### src/rtl/id_ex_stage.sv
// id_ex_stage: ID/EX pipeline register with load-use stall, flush,
// capture-time WB bypass and EX/MEM > MEM/WB operand forwarding.
module id_ex_stage #(
   parameter int XLEN = 32,
   parameter int REGW = 5
) (
   input  logic            clk,
   input  logic            reset,
   input  logic            id_valid,
   input  logic [REGW-1:0] id_rs,
   input  logic [REGW-1:0] id_rt,
   input  logic [REGW-1:0] id_rd,
   input  logic [XLEN-1:0] id_rs_data,
   input  logic [XLEN-1:0] id_rt_data,
   input  logic [XLEN-1:0] id_imm,
   input  logic            id_use_imm,
   input  logic [2:0]      id_alu_control,
   input  logic            id_reg_write,
   input  logic            id_mem_read,
   output logic            id_ready,
   input  logic            flush,
   input  logic            exmem_reg_write,
   input  logic [REGW-1:0] exmem_rd,
   input  logic [XLEN-1:0] exmem_alu_out,
   input  logic            memwb_reg_write,
   input  logic [REGW-1:0] memwb_rd,
   input  logic [XLEN-1:0] memwb_data,
   output logic            ex_valid,
   output logic [XLEN-1:0] alu_a,
   output logic [XLEN-1:0] alu_b,
   output logic [2:0]      alu_control,
   output logic [XLEN-1:0] ex_store_data,
   output logic [REGW-1:0] ex_rd,
   output logic            ex_reg_write,
   output logic            ex_mem_read
);
   logic            r_valid, r_use_imm, r_reg_write, r_mem_read;
   logic [REGW-1:0] r_rs, r_rt, r_rd;
   logic [XLEN-1:0] r_rs_data, r_rt_data, r_imm;
   logic [2:0]      r_alu_control;
   logic            w_hazard, w_wb_rs, w_wb_rt;
   logic            w_em_fwd_rs, w_em_fwd_rt, w_wb_fwd_rs, w_wb_fwd_rt;
   logic [XLEN-1:0] w_fwd_rs, w_fwd_rt;

   assign w_hazard = r_valid & r_mem_read & (r_rd != '0) & id_valid &
                     ((r_rd == id_rs) | ((r_rd == id_rt) & ~id_use_imm));
   assign id_ready = ~w_hazard | flush;

   // Register-file write and read in the same cycle: take the written value.
   assign w_wb_rs = memwb_reg_write & (memwb_rd != '0) & (memwb_rd == id_rs);
   assign w_wb_rt = memwb_reg_write & (memwb_rd != '0) & (memwb_rd == id_rt);

   always_ff @(posedge clk) begin
      if (reset || flush || w_hazard) begin
         r_valid       <= 1'b0;
         r_rs          <= '0;
         r_rt          <= '0;
         r_rd          <= '0;
         r_rs_data     <= '0;
         r_rt_data     <= '0;
         r_imm         <= '0;
         r_use_imm     <= 1'b0;
         r_alu_control <= '0;
         r_reg_write   <= 1'b0;
         r_mem_read    <= 1'b0;
      end else begin
         r_valid       <= id_valid;
         r_rs          <= id_rs;
         r_rt          <= id_rt;
         r_rd          <= id_rd;
         r_rs_data     <= w_wb_rs ? memwb_data : id_rs_data;
         r_rt_data     <= w_wb_rt ? memwb_data : id_rt_data;
         r_imm         <= id_imm;
         r_use_imm     <= id_use_imm;
         r_alu_control <= id_alu_control;
         r_reg_write   <= id_valid & id_reg_write;
         r_mem_read    <= id_valid & id_mem_read;
      end
   end

   assign w_em_fwd_rs = exmem_reg_write & (exmem_rd != '0) & (exmem_rd == r_rs);
   assign w_em_fwd_rt = exmem_reg_write & (exmem_rd != '0) & (exmem_rd == r_rt);
   assign w_wb_fwd_rs = memwb_reg_write & (memwb_rd != '0) & (memwb_rd == r_rs);
   assign w_wb_fwd_rt = memwb_reg_write & (memwb_rd != '0) & (memwb_rd == r_rt);

   always_comb begin
      w_fwd_rs      = w_em_fwd_rs ? exmem_alu_out : w_wb_fwd_rs ? memwb_data : r_rs_data;
      w_fwd_rt      = w_em_fwd_rt ? exmem_alu_out : w_wb_fwd_rt ? memwb_data : r_rt_data;
      alu_a         = r_valid ? w_fwd_rs : '0;
      alu_b         = r_valid ? (r_use_imm ? r_imm : w_fwd_rt) : '0;
      ex_store_data = r_valid ? w_fwd_rt : '0;
      alu_control   = r_valid ? r_alu_control : 3'b000;
   end

   assign ex_valid     = r_valid;
   assign ex_rd        = r_rd;
   assign ex_reg_write = r_reg_write;
   assign ex_mem_read  = r_mem_read;
endmodule

### config.mk
export PLATFORM = ihp-sg13g2
export DESIGN_NAME = id_ex_stage
export DESIGN_NICKNAME = d
export VERILOG_FILES = /design/src/rtl/id_ex_stage.sv
export SDC_FILE = /design/constraint.sdc
export NUM_CORES = 1
export LEC_CHECK = 0
export ABC_AREA = 0
export BUFFER_PORTS_ARGS = -buffer_cell sg13g2_buf_2
export CORE_UTILIZATION = 47
export DETAILED_ROUTE_END_ITERATION = 8
export PLACE_DENSITY = 0.9
export REMOVE_ABC_BUFFERS = 1
export SLEW_MARGIN = 0
export SYNTH_ARGS = -nofsm -noshare
export SYNTH_HDL_FRONTEND = slang
export SYNTH_SLANG_ARGS = --single-unit
### constraint.sdc
create_clock -name clk -period 1.05 [get_ports clk]
set_input_delay 0.0525 -clock clk [delete_from_list [all_inputs] [get_ports clk]]
set_output_delay 0.0525 -clock clk [all_outputs]
set_load 0.1 [all_outputs]
==> flow_summary.toml, run 1 <==
[run_status]
outcome = "did not finish"
lastStage = "4_1_cts"
stop_error = "[ERROR DPL-0038] Utilization greater than 100%, impossible to legalize"

[cts]
numCtsBuffers = 49
clock_sinks = 118
htreeDepth = 5
cts.repair.resized = 283
hold_buffers = 148
cts_root_buf = "buf_8"
clockBufferDepth = 3
cts_setup_buffers = 29

[floorplanning]
dieHeight_um = 206
io_pins = 305
fp.dieW_um = 206
num_rows = 44
initial_core_util_pct = 48.5

[yosys]
synthTopCellsByArea = "dfrbpq_1 42%, mux2_1 8.4%, a21oi_1 7.8%, o21ai_1 6.5%, nor2_1 5.1%"
ys_types = 28
ys_ff_latch = 118
yosys.area.top_type = "dfrbpq_1"
synth-main-ff-cell = "dfrbpq_1"
synthesis.area_sq_um = 13800
syn_inst = 940
synth_top_area_share_pct = 41.9
ys_seq_area_share_pct = 41.9
ys.warnings.count = 1
synth.top_cells.by_count = "118 x a21oi_1, 118 x dfrbpq_1, 98 x o21ai_1"
avgSynthCellArea_sq_um = 14.7

[placement]
gp_congestion = 0.622
dp_cells = 1508
dpl_worst_slack_ns = -0.462
place.port_buffers = 304
dp_hpwl_um = 41700
-- logic make-up after synthesis --
family                    after synthesis  synth area share [%]
AOI/OAI and AO/OA                     282                  19.7
xor gates and xnor gates               39                  4.11
buffers and inverters                 177                  9.97
DFF                                   118                  41.9
muxes                                  64                  8.43
other                                   1                0.0527
and+or+nand+nor                       259                  15.8
-- through the flow --
stage          util (%)  instance area (sq um)
3_5_place_dp       81.4                  23100
3_3_place_gp       81.4                  23100
2_1_floorplan         -                  13700
==> run 2, diff against run 1 <==
- CORE_UTILIZATION: 47 -> 40
- PLACE_DENSITY: 0.9 -> unset
- PLACE_DENSITY_LB_ADDON: unset -> 0.15
- clock period: 1.05 -> 1.4 ns (I/O delays scaled with it)
==> flow_summary.toml, run 2 <==
[route]
dr.pass1.iters = 5
ant_nets = 0
vias = 9711
totalWireLength_um = 53200
drt_iter0_drc = 754
route.detailed.drc = 0
wl_per_cell_um = 31.3
vias_per_cell = 5.71

[placement]
gp_congestion = 0.578
dp_hpwl_um = 37000
place.port_buffers = 304
dpl_worst_slack_ns = -0.128

[timing]
max_freq_mhz = 527
relSlewSlack_pct = 88.0
drv_fanout = 1
skew_ns = 0.00616
fin_setup_tns_ns = -34.99
period_needed_ns = 1.90
finalCritPeriodShare_pct = 136
rsz0062_at_grt = "yes"
layout_setup_ws_ns = -0.497
slew_violations = 0
finalSetupViolCount = 97
worst_pin_slew_ns = 0.300
hold_viol = 0
whs_ns = 0.0240

[yosys]
yosys.area.top_type = "dfrbpq_1"
synthesis.area_sq_um = 13800
ys_ff_latch = 118
ys_seq_area_share_pct = 41.9
syn_inst = 940
ys_types = 28
synthTopCellsByArea = "dfrbpq_1 42%, mux2_1 8.4%, a21oi_1 7.8%, o21ai_1 6.5%, nor2_1 5.1%"
synth_top_area_share_pct = 41.9
ys.warnings.count = 1
avgSynthCellArea_sq_um = 14.7
synth-main-ff-cell = "dfrbpq_1"
synth.top_cells.by_count = "118 x a21oi_1, 118 x dfrbpq_1, 98 x o21ai_1"

[cts]
clk_latency_ns = 0.37
cts_root_buf = "buf_8"
path_clk_slew_ns = 0.03
htreeDepth = 5
clock_sinks = 118
tritoncts = "built"
clockBufferDepth = 3
numCtsBuffers = 49

[power_and_ir_drop]
internal_power_mw = 9.02
worst_ir_drop_vdd_mv = 10.7
total_power_mw = 11.3
powerDensity_nw_per_um2 = 406
combPwrFrac_pct = 15.0
p_seq_share_pct = 42.2
p_leak_nw = 775
power_frac_clock_pct = 42.8
switchingPower_mw = 2.26
switching_share_pct = 20.1

[cells_and_area]
final_common_cell = "buf_2"
area_delta_synth_final_pct = 102
layout_common_cells = "259 x buf_2, 148 x dlygate4sd3_1, 130 x buf_16, 118 x tiehi, 106 x dfrbpq_1"
nets = 1889
seq_area_sq_um = 5800
largestRegisters = "r_imm x32, r_rs_data x32, r_rt_data x32"
fillers = 1083
drive_gt1_share_pct = 35.8
antenna_cells = 0
multi_input_area_sq_um = 7180

[floorplanning]
initial_core_util_pct = 41.0
dieArea_sq_um = 48700
dieHeight_um = 221
num_rows = 48
fp.dieW_um = 221
tapCellCount = 0
io_pins = 305
core_sq_um = 33600

[global_routing]
grt_first_pass_wirelength_um = 75900
grt_use_total_pct = 14.0
grt_pass1_vias = 9492
gr-usage-metal4_pct = 0.911
grt.metal2_usage_pct = 35.7
busiest_layer = "Metal2"
antenna_found_initial = 0
grtUsagemetal3_pct = 20.9
grt_overflow_total = 0
grt_max_degree = 17

[worst_setup_path]
critPathLaunchType = "flop"
arrival_ns = 1.83
critPathCaptureType = "primary output"
worstSetupPathType = "reg -> out"
crit_required_ns = 1.33
worstPathMaxFanout = 8

[run_status]
violations = "max-fanout violations, negative setup slack"
outcome = "complete, but fails checks"

[hold_path]
hold_class = "in -> reg"

[job]
max_cap_viol_count = 0
## run 2: worst paths after layout
| check | start | endpoint | slack, ns | cells past startpoint |
|---|---|---|---|---|
| max | r_rt[1] | alu_b[8] | -0.50 | 9 |
| min | memwb_data[9] | r_rs_data[9] | 0.02 | 3 |
| max reg2reg | ex_rd[2] | r_rt[0] | 0.01 | 9 |
| min reg2reg | ex_mem_read | ex_valid | 0.66 | 4 |
## run 2: per-stage QoR
step / std cells / util [%] / instance area (sq um)
6_report: 1700 / 82.8 / 27800
5_1_grt: 1700 / 82.8 / 27800
4_1_cts: 1665 / 81.5 / 27400
3_5_place_dp: 1444 / 66.6 / 22400
3_3_place_gp: 1444 / 66.6 / 22400
2_1_floorplan: 968 / - / 13700
## run 2: power by group through the flow
stage / logic [mW] / registers [mW] / clock network [mW]
after floorplan: 0.596 / 4.82 / 0
after global placement: 1.24 / 4.78 / 0
after global routing: 1.79 / 4.76 / 5.04
after detailed placement: 1.27 / 4.79 / 0
after CTS: 1.61 / 4.75 / 4.83
final: 1.70 / 4.76 / 4.83
## run 2: layout make-up
cell class	count	share of cell area (%)
inverters	88	1.72
tie cells	118	3.08
repair buffers	673	43.0
clock inverters	10	0.196
clock buffers	49	5.41
multi-input cells	644	25.8
flip-flops and latches	118	20.9
## run 2: critical path, stage by stage (launching register included)
cell,delay (ns)
dfrbpq_2,0.19
or2_1,0.10
a221oi_1,0.18
buf_4,0.15
and2_2,0.14
buf_16,0.10
buf_16,0.08
a21oi_2,0.07
o21ai_1,0.27
buf_16,0.17
## run 2: cell families (layout without fill, tap and decap cells)
logic type,after synthesis,after routing,synth area share [%]
AOI/OAI and AO/OA,282,282,19.7
other,1,118,0.0527
and+or+nand+nor,259,259,15.8
buffers and inverters,177,820,9.97
muxes,64,64,8.43
xor gates and xnor gates,39,39,4.11
DFF,118,118,41.9
## run 2: per-layer routing
| layer | vias to the layer above | routed length [um] |
|---|---|---|
| Metal1 | 4643 | - |
| Metal2 | 4536 | 27600 |
| Metal3 | 530 | 22000 |
| Metal4 | 2 | 3670 |
| Metal5 | - | 12 |
## run 2: repair_timing
item,CTS,global route
pin swaps,81,76
endpoints found under the hold margin,118,1
hold buffers,147,1
resized for setup,142,42
setup buffers,18,34
setup endpoints to repair,107,176
gates cloned,0,0
(Power assumes the default switching activity.)
==> run 3, diff against run 2 <==
- CORE_UTILIZATION: 40 -> 23
==> flow_summary.toml, run 3 (synthesis results as in run 2) <==
[cells_and_area]
drive_gt1_share_pct = 36.3
largestRegisters = "r_imm x32, r_rs_data x32, r_rt_data x32"
nets = 1929
final_common_cell = "buf_2"
layout_common_cells = "264 x buf_2, 149 x dlygate4sd3_1, 134 x buf_16, 118 x tiehi, 104 x dfrbpq_1"
antenna_cells = 0
design_area_sq_um = 28500
fillers = 3434
area_delta_synth_final_pct = 107
fin_util_pct = 48.2

[global_routing]
grt_pass1_vias = 9554
antenna_found_initial = 0
grt_use_total_pct = 8.71
grt_overflow_total = 0
grt_first_pass_wirelength_um = 75800
grt_max_degree = 17

[route]
ant_nets = 0
vias_per_cell = 5.11
dr.pass1.iters = 4
wl_per_cell_um = 30.3
route.detailed.drc = 0
vias = 8889
drt_iter0_drc = 331
totalWireLength_um = 52700

[placement]
dpl_worst_slack_ns = -0.199
place.port_buffers = 304
gp_congestion = 0.550
dp_hpwl_um = 42300
placedInstanceArea_sq_um = 22500

[worst_setup_path]
worstReg2RegStart = "ex_rd[1]"
worstPathMaxFanout = 5
r2r_slack_ns = 0.13
critPathLaunchType = "flop"
r2r_end = "r_imm[13]"
crit_required_ns = 1.33
reg2reg_depth = 9
worstSetupPathType = "reg -> out"
arrival_ns = 1.83
worstSetupEndpoint = "alu_b[15]"
critPathCaptureType = "primary output"
crit_start = "r_rt[1]"

[floorplanning]
tapCellCount = 0
core_sq_um = 59100
num_rows = 64
dieArea_sq_um = 78300
initial_core_util_pct = 23.3
dieHeight_um = 280
fp.dieW_um = 280
io_pins = 305

[run_status]
violations = "max-fanout violations, negative setup slack"
outcome = "complete, but fails checks"

[cts]
path_clk_slew_ns = 0.02
htreeDepth = 5
clockBufferDepth = 3
numCtsBuffers = 49
clock_sinks = 118
tritoncts = "built"
cts_root_buf = "buf_8"
clk_latency_ns = 0.37

[timing]
layout_setup_ws_ns = -0.502
worst_pin_slew_ns = 0.260
finalCritPeriodShare_pct = 136
hold_viol = 0
rsz0062_at_grt = "yes"
relSlewSlack_pct = 89.6
period_needed_ns = 1.90
max_freq_mhz = 526
drv_fanout = 1
finalSetupViolCount = 96
slew_violations = 0
skew_ns = 0.00324

[hold_path]
min_path_cells = 3
hold_class = "in -> reg"

[power_and_ir_drop]
p_leak_nw = 2260
total_power_mw = 11.3
worst_ir_drop_vdd_mv = 5.36
powerDensity_nw_per_um2 = 398

[job]
max_cap_viol_count = 0
run 3: changes by cell type in the layout (fill, tap and decap cells not counted), moves of 5 or more:
cell | previous run | this run
buf_8 | 80 | 92
a21oi_1 | 30 | 37
a21oi_2 | 88 | 81
buf_1 | 85 | 99
buf_2 | 259 | 264
run 3: power breakdown:
part	switching, mW	total [mW]	internal, mW
Sequential	0.0322	4.76	4.72
Combinational	0.777	1.71	0.935
Clock	1.45	4.86	3.40
Total	2.26	11.3	9.06
run 3: what timing repair did:
item / 4_1_cts / 5_1_grt
endpoints found under the hold margin: 118 / 0
endpoints found under the setup margin: 166 / 144
pin swaps: 129 / 85
resized for setup: 149 / 57
setup buffers: 31 / 35
cloned: 0 / 0
hold buffers: 149 / 0
run 3: per-layer routing:
layer | wire [um] | vias to the layer above | GRT usage, %
Metal2 | 28400 | 4046 | 21.0
Metal4 | 826 | 5 | 0.0714
Metal1 | - | 4719 | -
Metal5 | 7 | - | 0
Metal3 | 23400 | 119 | 14.4
run 3: through the flow:
step | hold WS [ns] | setup TNS [ns] | cells
global placement | 0.219 | -8.60 | 1469
finish | 0.0211 | -33.48 | 1740
floorplan | 0.154 | -504.85 | 968
detailed placement | 0.220 | -11.56 | 1469
CTS | 0.000341 | -33.48 | 1707
global route | 0.00511 | -45.57 | 1740
run 3: worst min path at each step:
| stage | from | to |
|---|---|---|
| after floorplan | id_rd[0] | ex_rd[0] |
| after global placement | id_rd[0] | ex_rd[0] |
| after detailed placement | id_rd[2] | ex_rd[2] |
| after CTS | memwb_data[24] | r_rs_data[24] |
| after global routing | memwb_data[24] | r_rt_data[24] |
| final | memwb_data[24] | r_rs_data[24] |
run 3: final cells by class:
class	count	area, sq um	area share [%]
Clock buffer	49	1500	5.28
Clock inverter	10	54.4	0.191
Inverter	88	479	1.68
Multi-Input combinational cell	644	7150	25.1
Sequential cell	118	5810	20.4
Tie cell	118	856	3.01
Timing Repair Buffer	713	12600	44.4
run 3: worst max-delay path: stages, from the launching register on:
cell and delay (ns):
dfrbpq_2 0.18, or2_1 0.10, a221oi_1 0.22, buf_2 0.14, and2_2 0.14, buf_2 0.10
buf_8 0.08, a21oi_2 0.07, o21ai_1 0.18, buf_2 0.16, buf_16 0.10
==> run 4, diff against run 3 <==
- SETUP_SLACK_MARGIN: unset -> 0.5
==> flow_summary.toml, run 4 (synthesis results as in run 2) <==
[cts]
clock_sinks = 118
htreeDepth = 5
clockBufferDepth = 3
tritoncts = "built"
path_clk_slew_ns = 0.02
numCtsBuffers = 49
clk_latency_ns = 0.37
cts_root_buf = "buf_8"

[floorplanning]
dieArea_sq_um = 78300
initial_core_util_pct = 23.3
fp.dieW_um = 280
dieHeight_um = 280
core_sq_um = 59100
tapCellCount = 0
io_pins = 305
num_rows = 64

[global_routing]
grt_max_degree = 17
grt_pass1_vias = 9716
antenna_found_initial = 0
grt_first_pass_wirelength_um = 77600
grt_use_total_pct = 8.94
grt_overflow_total = 0

[worst_setup_path]
critPathCaptureType = "primary output"
crit_path_top_delay_cell = "a221oi_1"
critPathLaunchType = "flop"
arrival_ns = 1.78
crit_path_cell_trace = "or2_1 > a221oi_1 > buf_2 > and2_2 > buf_8 > buf_16 > a21oi_2 > o21ai_1 > buf_16"
crit_required_ns = 1.33
worstPathMaxFanout = 8
reg2reg_depth = 9
r2r_slack_ns = 0.13
worstSetupPathType = "reg -> out"
cp_common_cell = "buf_16"
worstReg2RegStart = "ex_rd[1]"
r2r_end = "r_rs_data[2]"
max_stage_delay_ns = 0.22

[cells_and_area]
design_area_sq_um = 30300
seq_area_sq_um = 5810
antenna_cells = 0
layout_common_cells = "249 x buf_2, 172 x buf_16, 150 x dlygate4sd3_1, 118 x tiehi, 103 x dfrbpq_1"
area_delta_synth_final_pct = 120
final_common_cell = "buf_2"
drive_gt1_share_pct = 41.4
fillers = 3313
fin_util_pct = 51.3
largestRegisters = "r_imm x32, r_rs_data x32, r_rt_data x32"
multi_input_area_sq_um = 7440
nets = 1947

[route]
wl_metal3_um = 23900
drt_iter0_drc = 374
route.detailed.drc = 0
wl_per_cell_um = 30.8
wl_metal2_um = 29100
totalWireLength_um = 54100
dr.pass1.iters = 4
vias_per_cell = 5.13
metal4_length_um = 1040
ant_nets = 0
vias = 9018

[hold_path]
whs_endpoint = "r_rt_data[14]"
hp-start = "memwb_data[14]"
min_path_cells = 3
hold_class = "in -> reg"

[timing]
rsz0062_at_grt = "yes"
whs_ns = 0.0289
relSlewSlack_pct = 89.6
max_freq_mhz = 540
period_needed_ns = 1.85
worst_pin_slew_ns = 0.261
finalSetupViolCount = 96
layout_setup_ws_ns = -0.453
hold_viol = 0
skew_ns = 0.00367
finalCritPeriodShare_pct = 132
drv_fanout = 1
slew_violations = 0

[run_status]
outcome = "complete, but fails checks"
violations = "max-fanout violations, negative setup slack"

[placement]
place.port_buffers = 304
placedInstanceArea_sq_um = 22500
dp_hpwl_um = 42300
gp_congestion = 0.550

[power_and_ir_drop]
powerDensity_nw_per_um2 = 382
worst_ir_drop_vdd_mv = 10.2
p_leak_nw = 2200

[job]
max_cap_viol_count = 0
run 4: cell count changes in the layout (fill, tap and decap cells not counted), sizes merged:
cell / before / now
buf: 613 / 630
dlygate4sd3: 149 / 150
run 4: repair_timing:
| item | in CTS | in global routing |
|---|---|---|
| pin swaps | 132 | 89 |
| gates resized for setup | 302 | 81 |
| setup endpoints to repair | 224 | 220 |
| setup buffers | 44 | 36 |
| hold endpoints to repair | 118 | 0 |
| hold buffers | 150 | 0 |
run 4: worst max path at each step:
| stage | from | end | slack, ns |
|---|---|---|---|
| floorplan | ex_valid | ex_rd[0] | -3.21 |
| global placement | exmem_rd[2] | alu_a[4] | -0.16 |
| detailed placement | exmem_rd[2] | alu_b[15] | -0.20 |
| CTS | r_rt[1] | alu_b[20] | -0.46 |
| global route | r_rt[1] | alu_b[3] | -0.59 |
| finish | r_rt[1] | alu_b[3] | -0.45 |
run 4: power by group:
part / total [mW] / switching (mW) / internal [mW]
Clock: 4.87 / 1.46 / 3.40
Sequential: 4.76 / 0.0323 / 4.72
Combinational: 1.96 / 0.832 / 1.13
Total: 11.6 / 2.33 / 9.25
run 4: final cells by class:
class                   count  area share, %
repair buffers            731           46.7
clock buffers              49           4.96
flip-flops and latches    118           19.2
clock inverters            10          0.180
tie cells                 118           2.83
inverters                  88           1.58
multi-input cells         644           24.5
run 4: critical path: cells and delay by family, from the launching register on:
| family | cells | cell delay (ns) |
|---|---|---|
| AO/OA/AOI/OAI | 3 | 0.49 |
| buffers and inverters | 4 | 0.48 |
| AND/OR/NAND/NOR | 2 | 0.25 |
| flip-flops | 1 | 0.18 |
run 4: per-layer routing:
metal | track usage (%) | up-vias | part of all wire, %
Metal5 | 0 | - | 0
Metal4 | 0.0275 | 0 | 1.9
Metal2 | 21.6 | 4099 | 54
Metal1 | - | 4760 | -
Metal3 | 14.7 | 159 | 44
run 4: metrics by stage:
stage / instances / TNS, ns / power, mW / setup slack (ns)
finish: 1758 / -32.81 / 11.6 / -0.453
global route: 1758 / -45.39 / 12.0 / -0.591
CTS: 1722 / -33.50 / 11.5 / -0.458
detailed placement: 1469 / -11.56 / 6.08 / -0.199
global placement: 1469 / -8.60 / 6.08 / -0.165
floorplan: 968 / -504.85 / 5.41 / -3.21
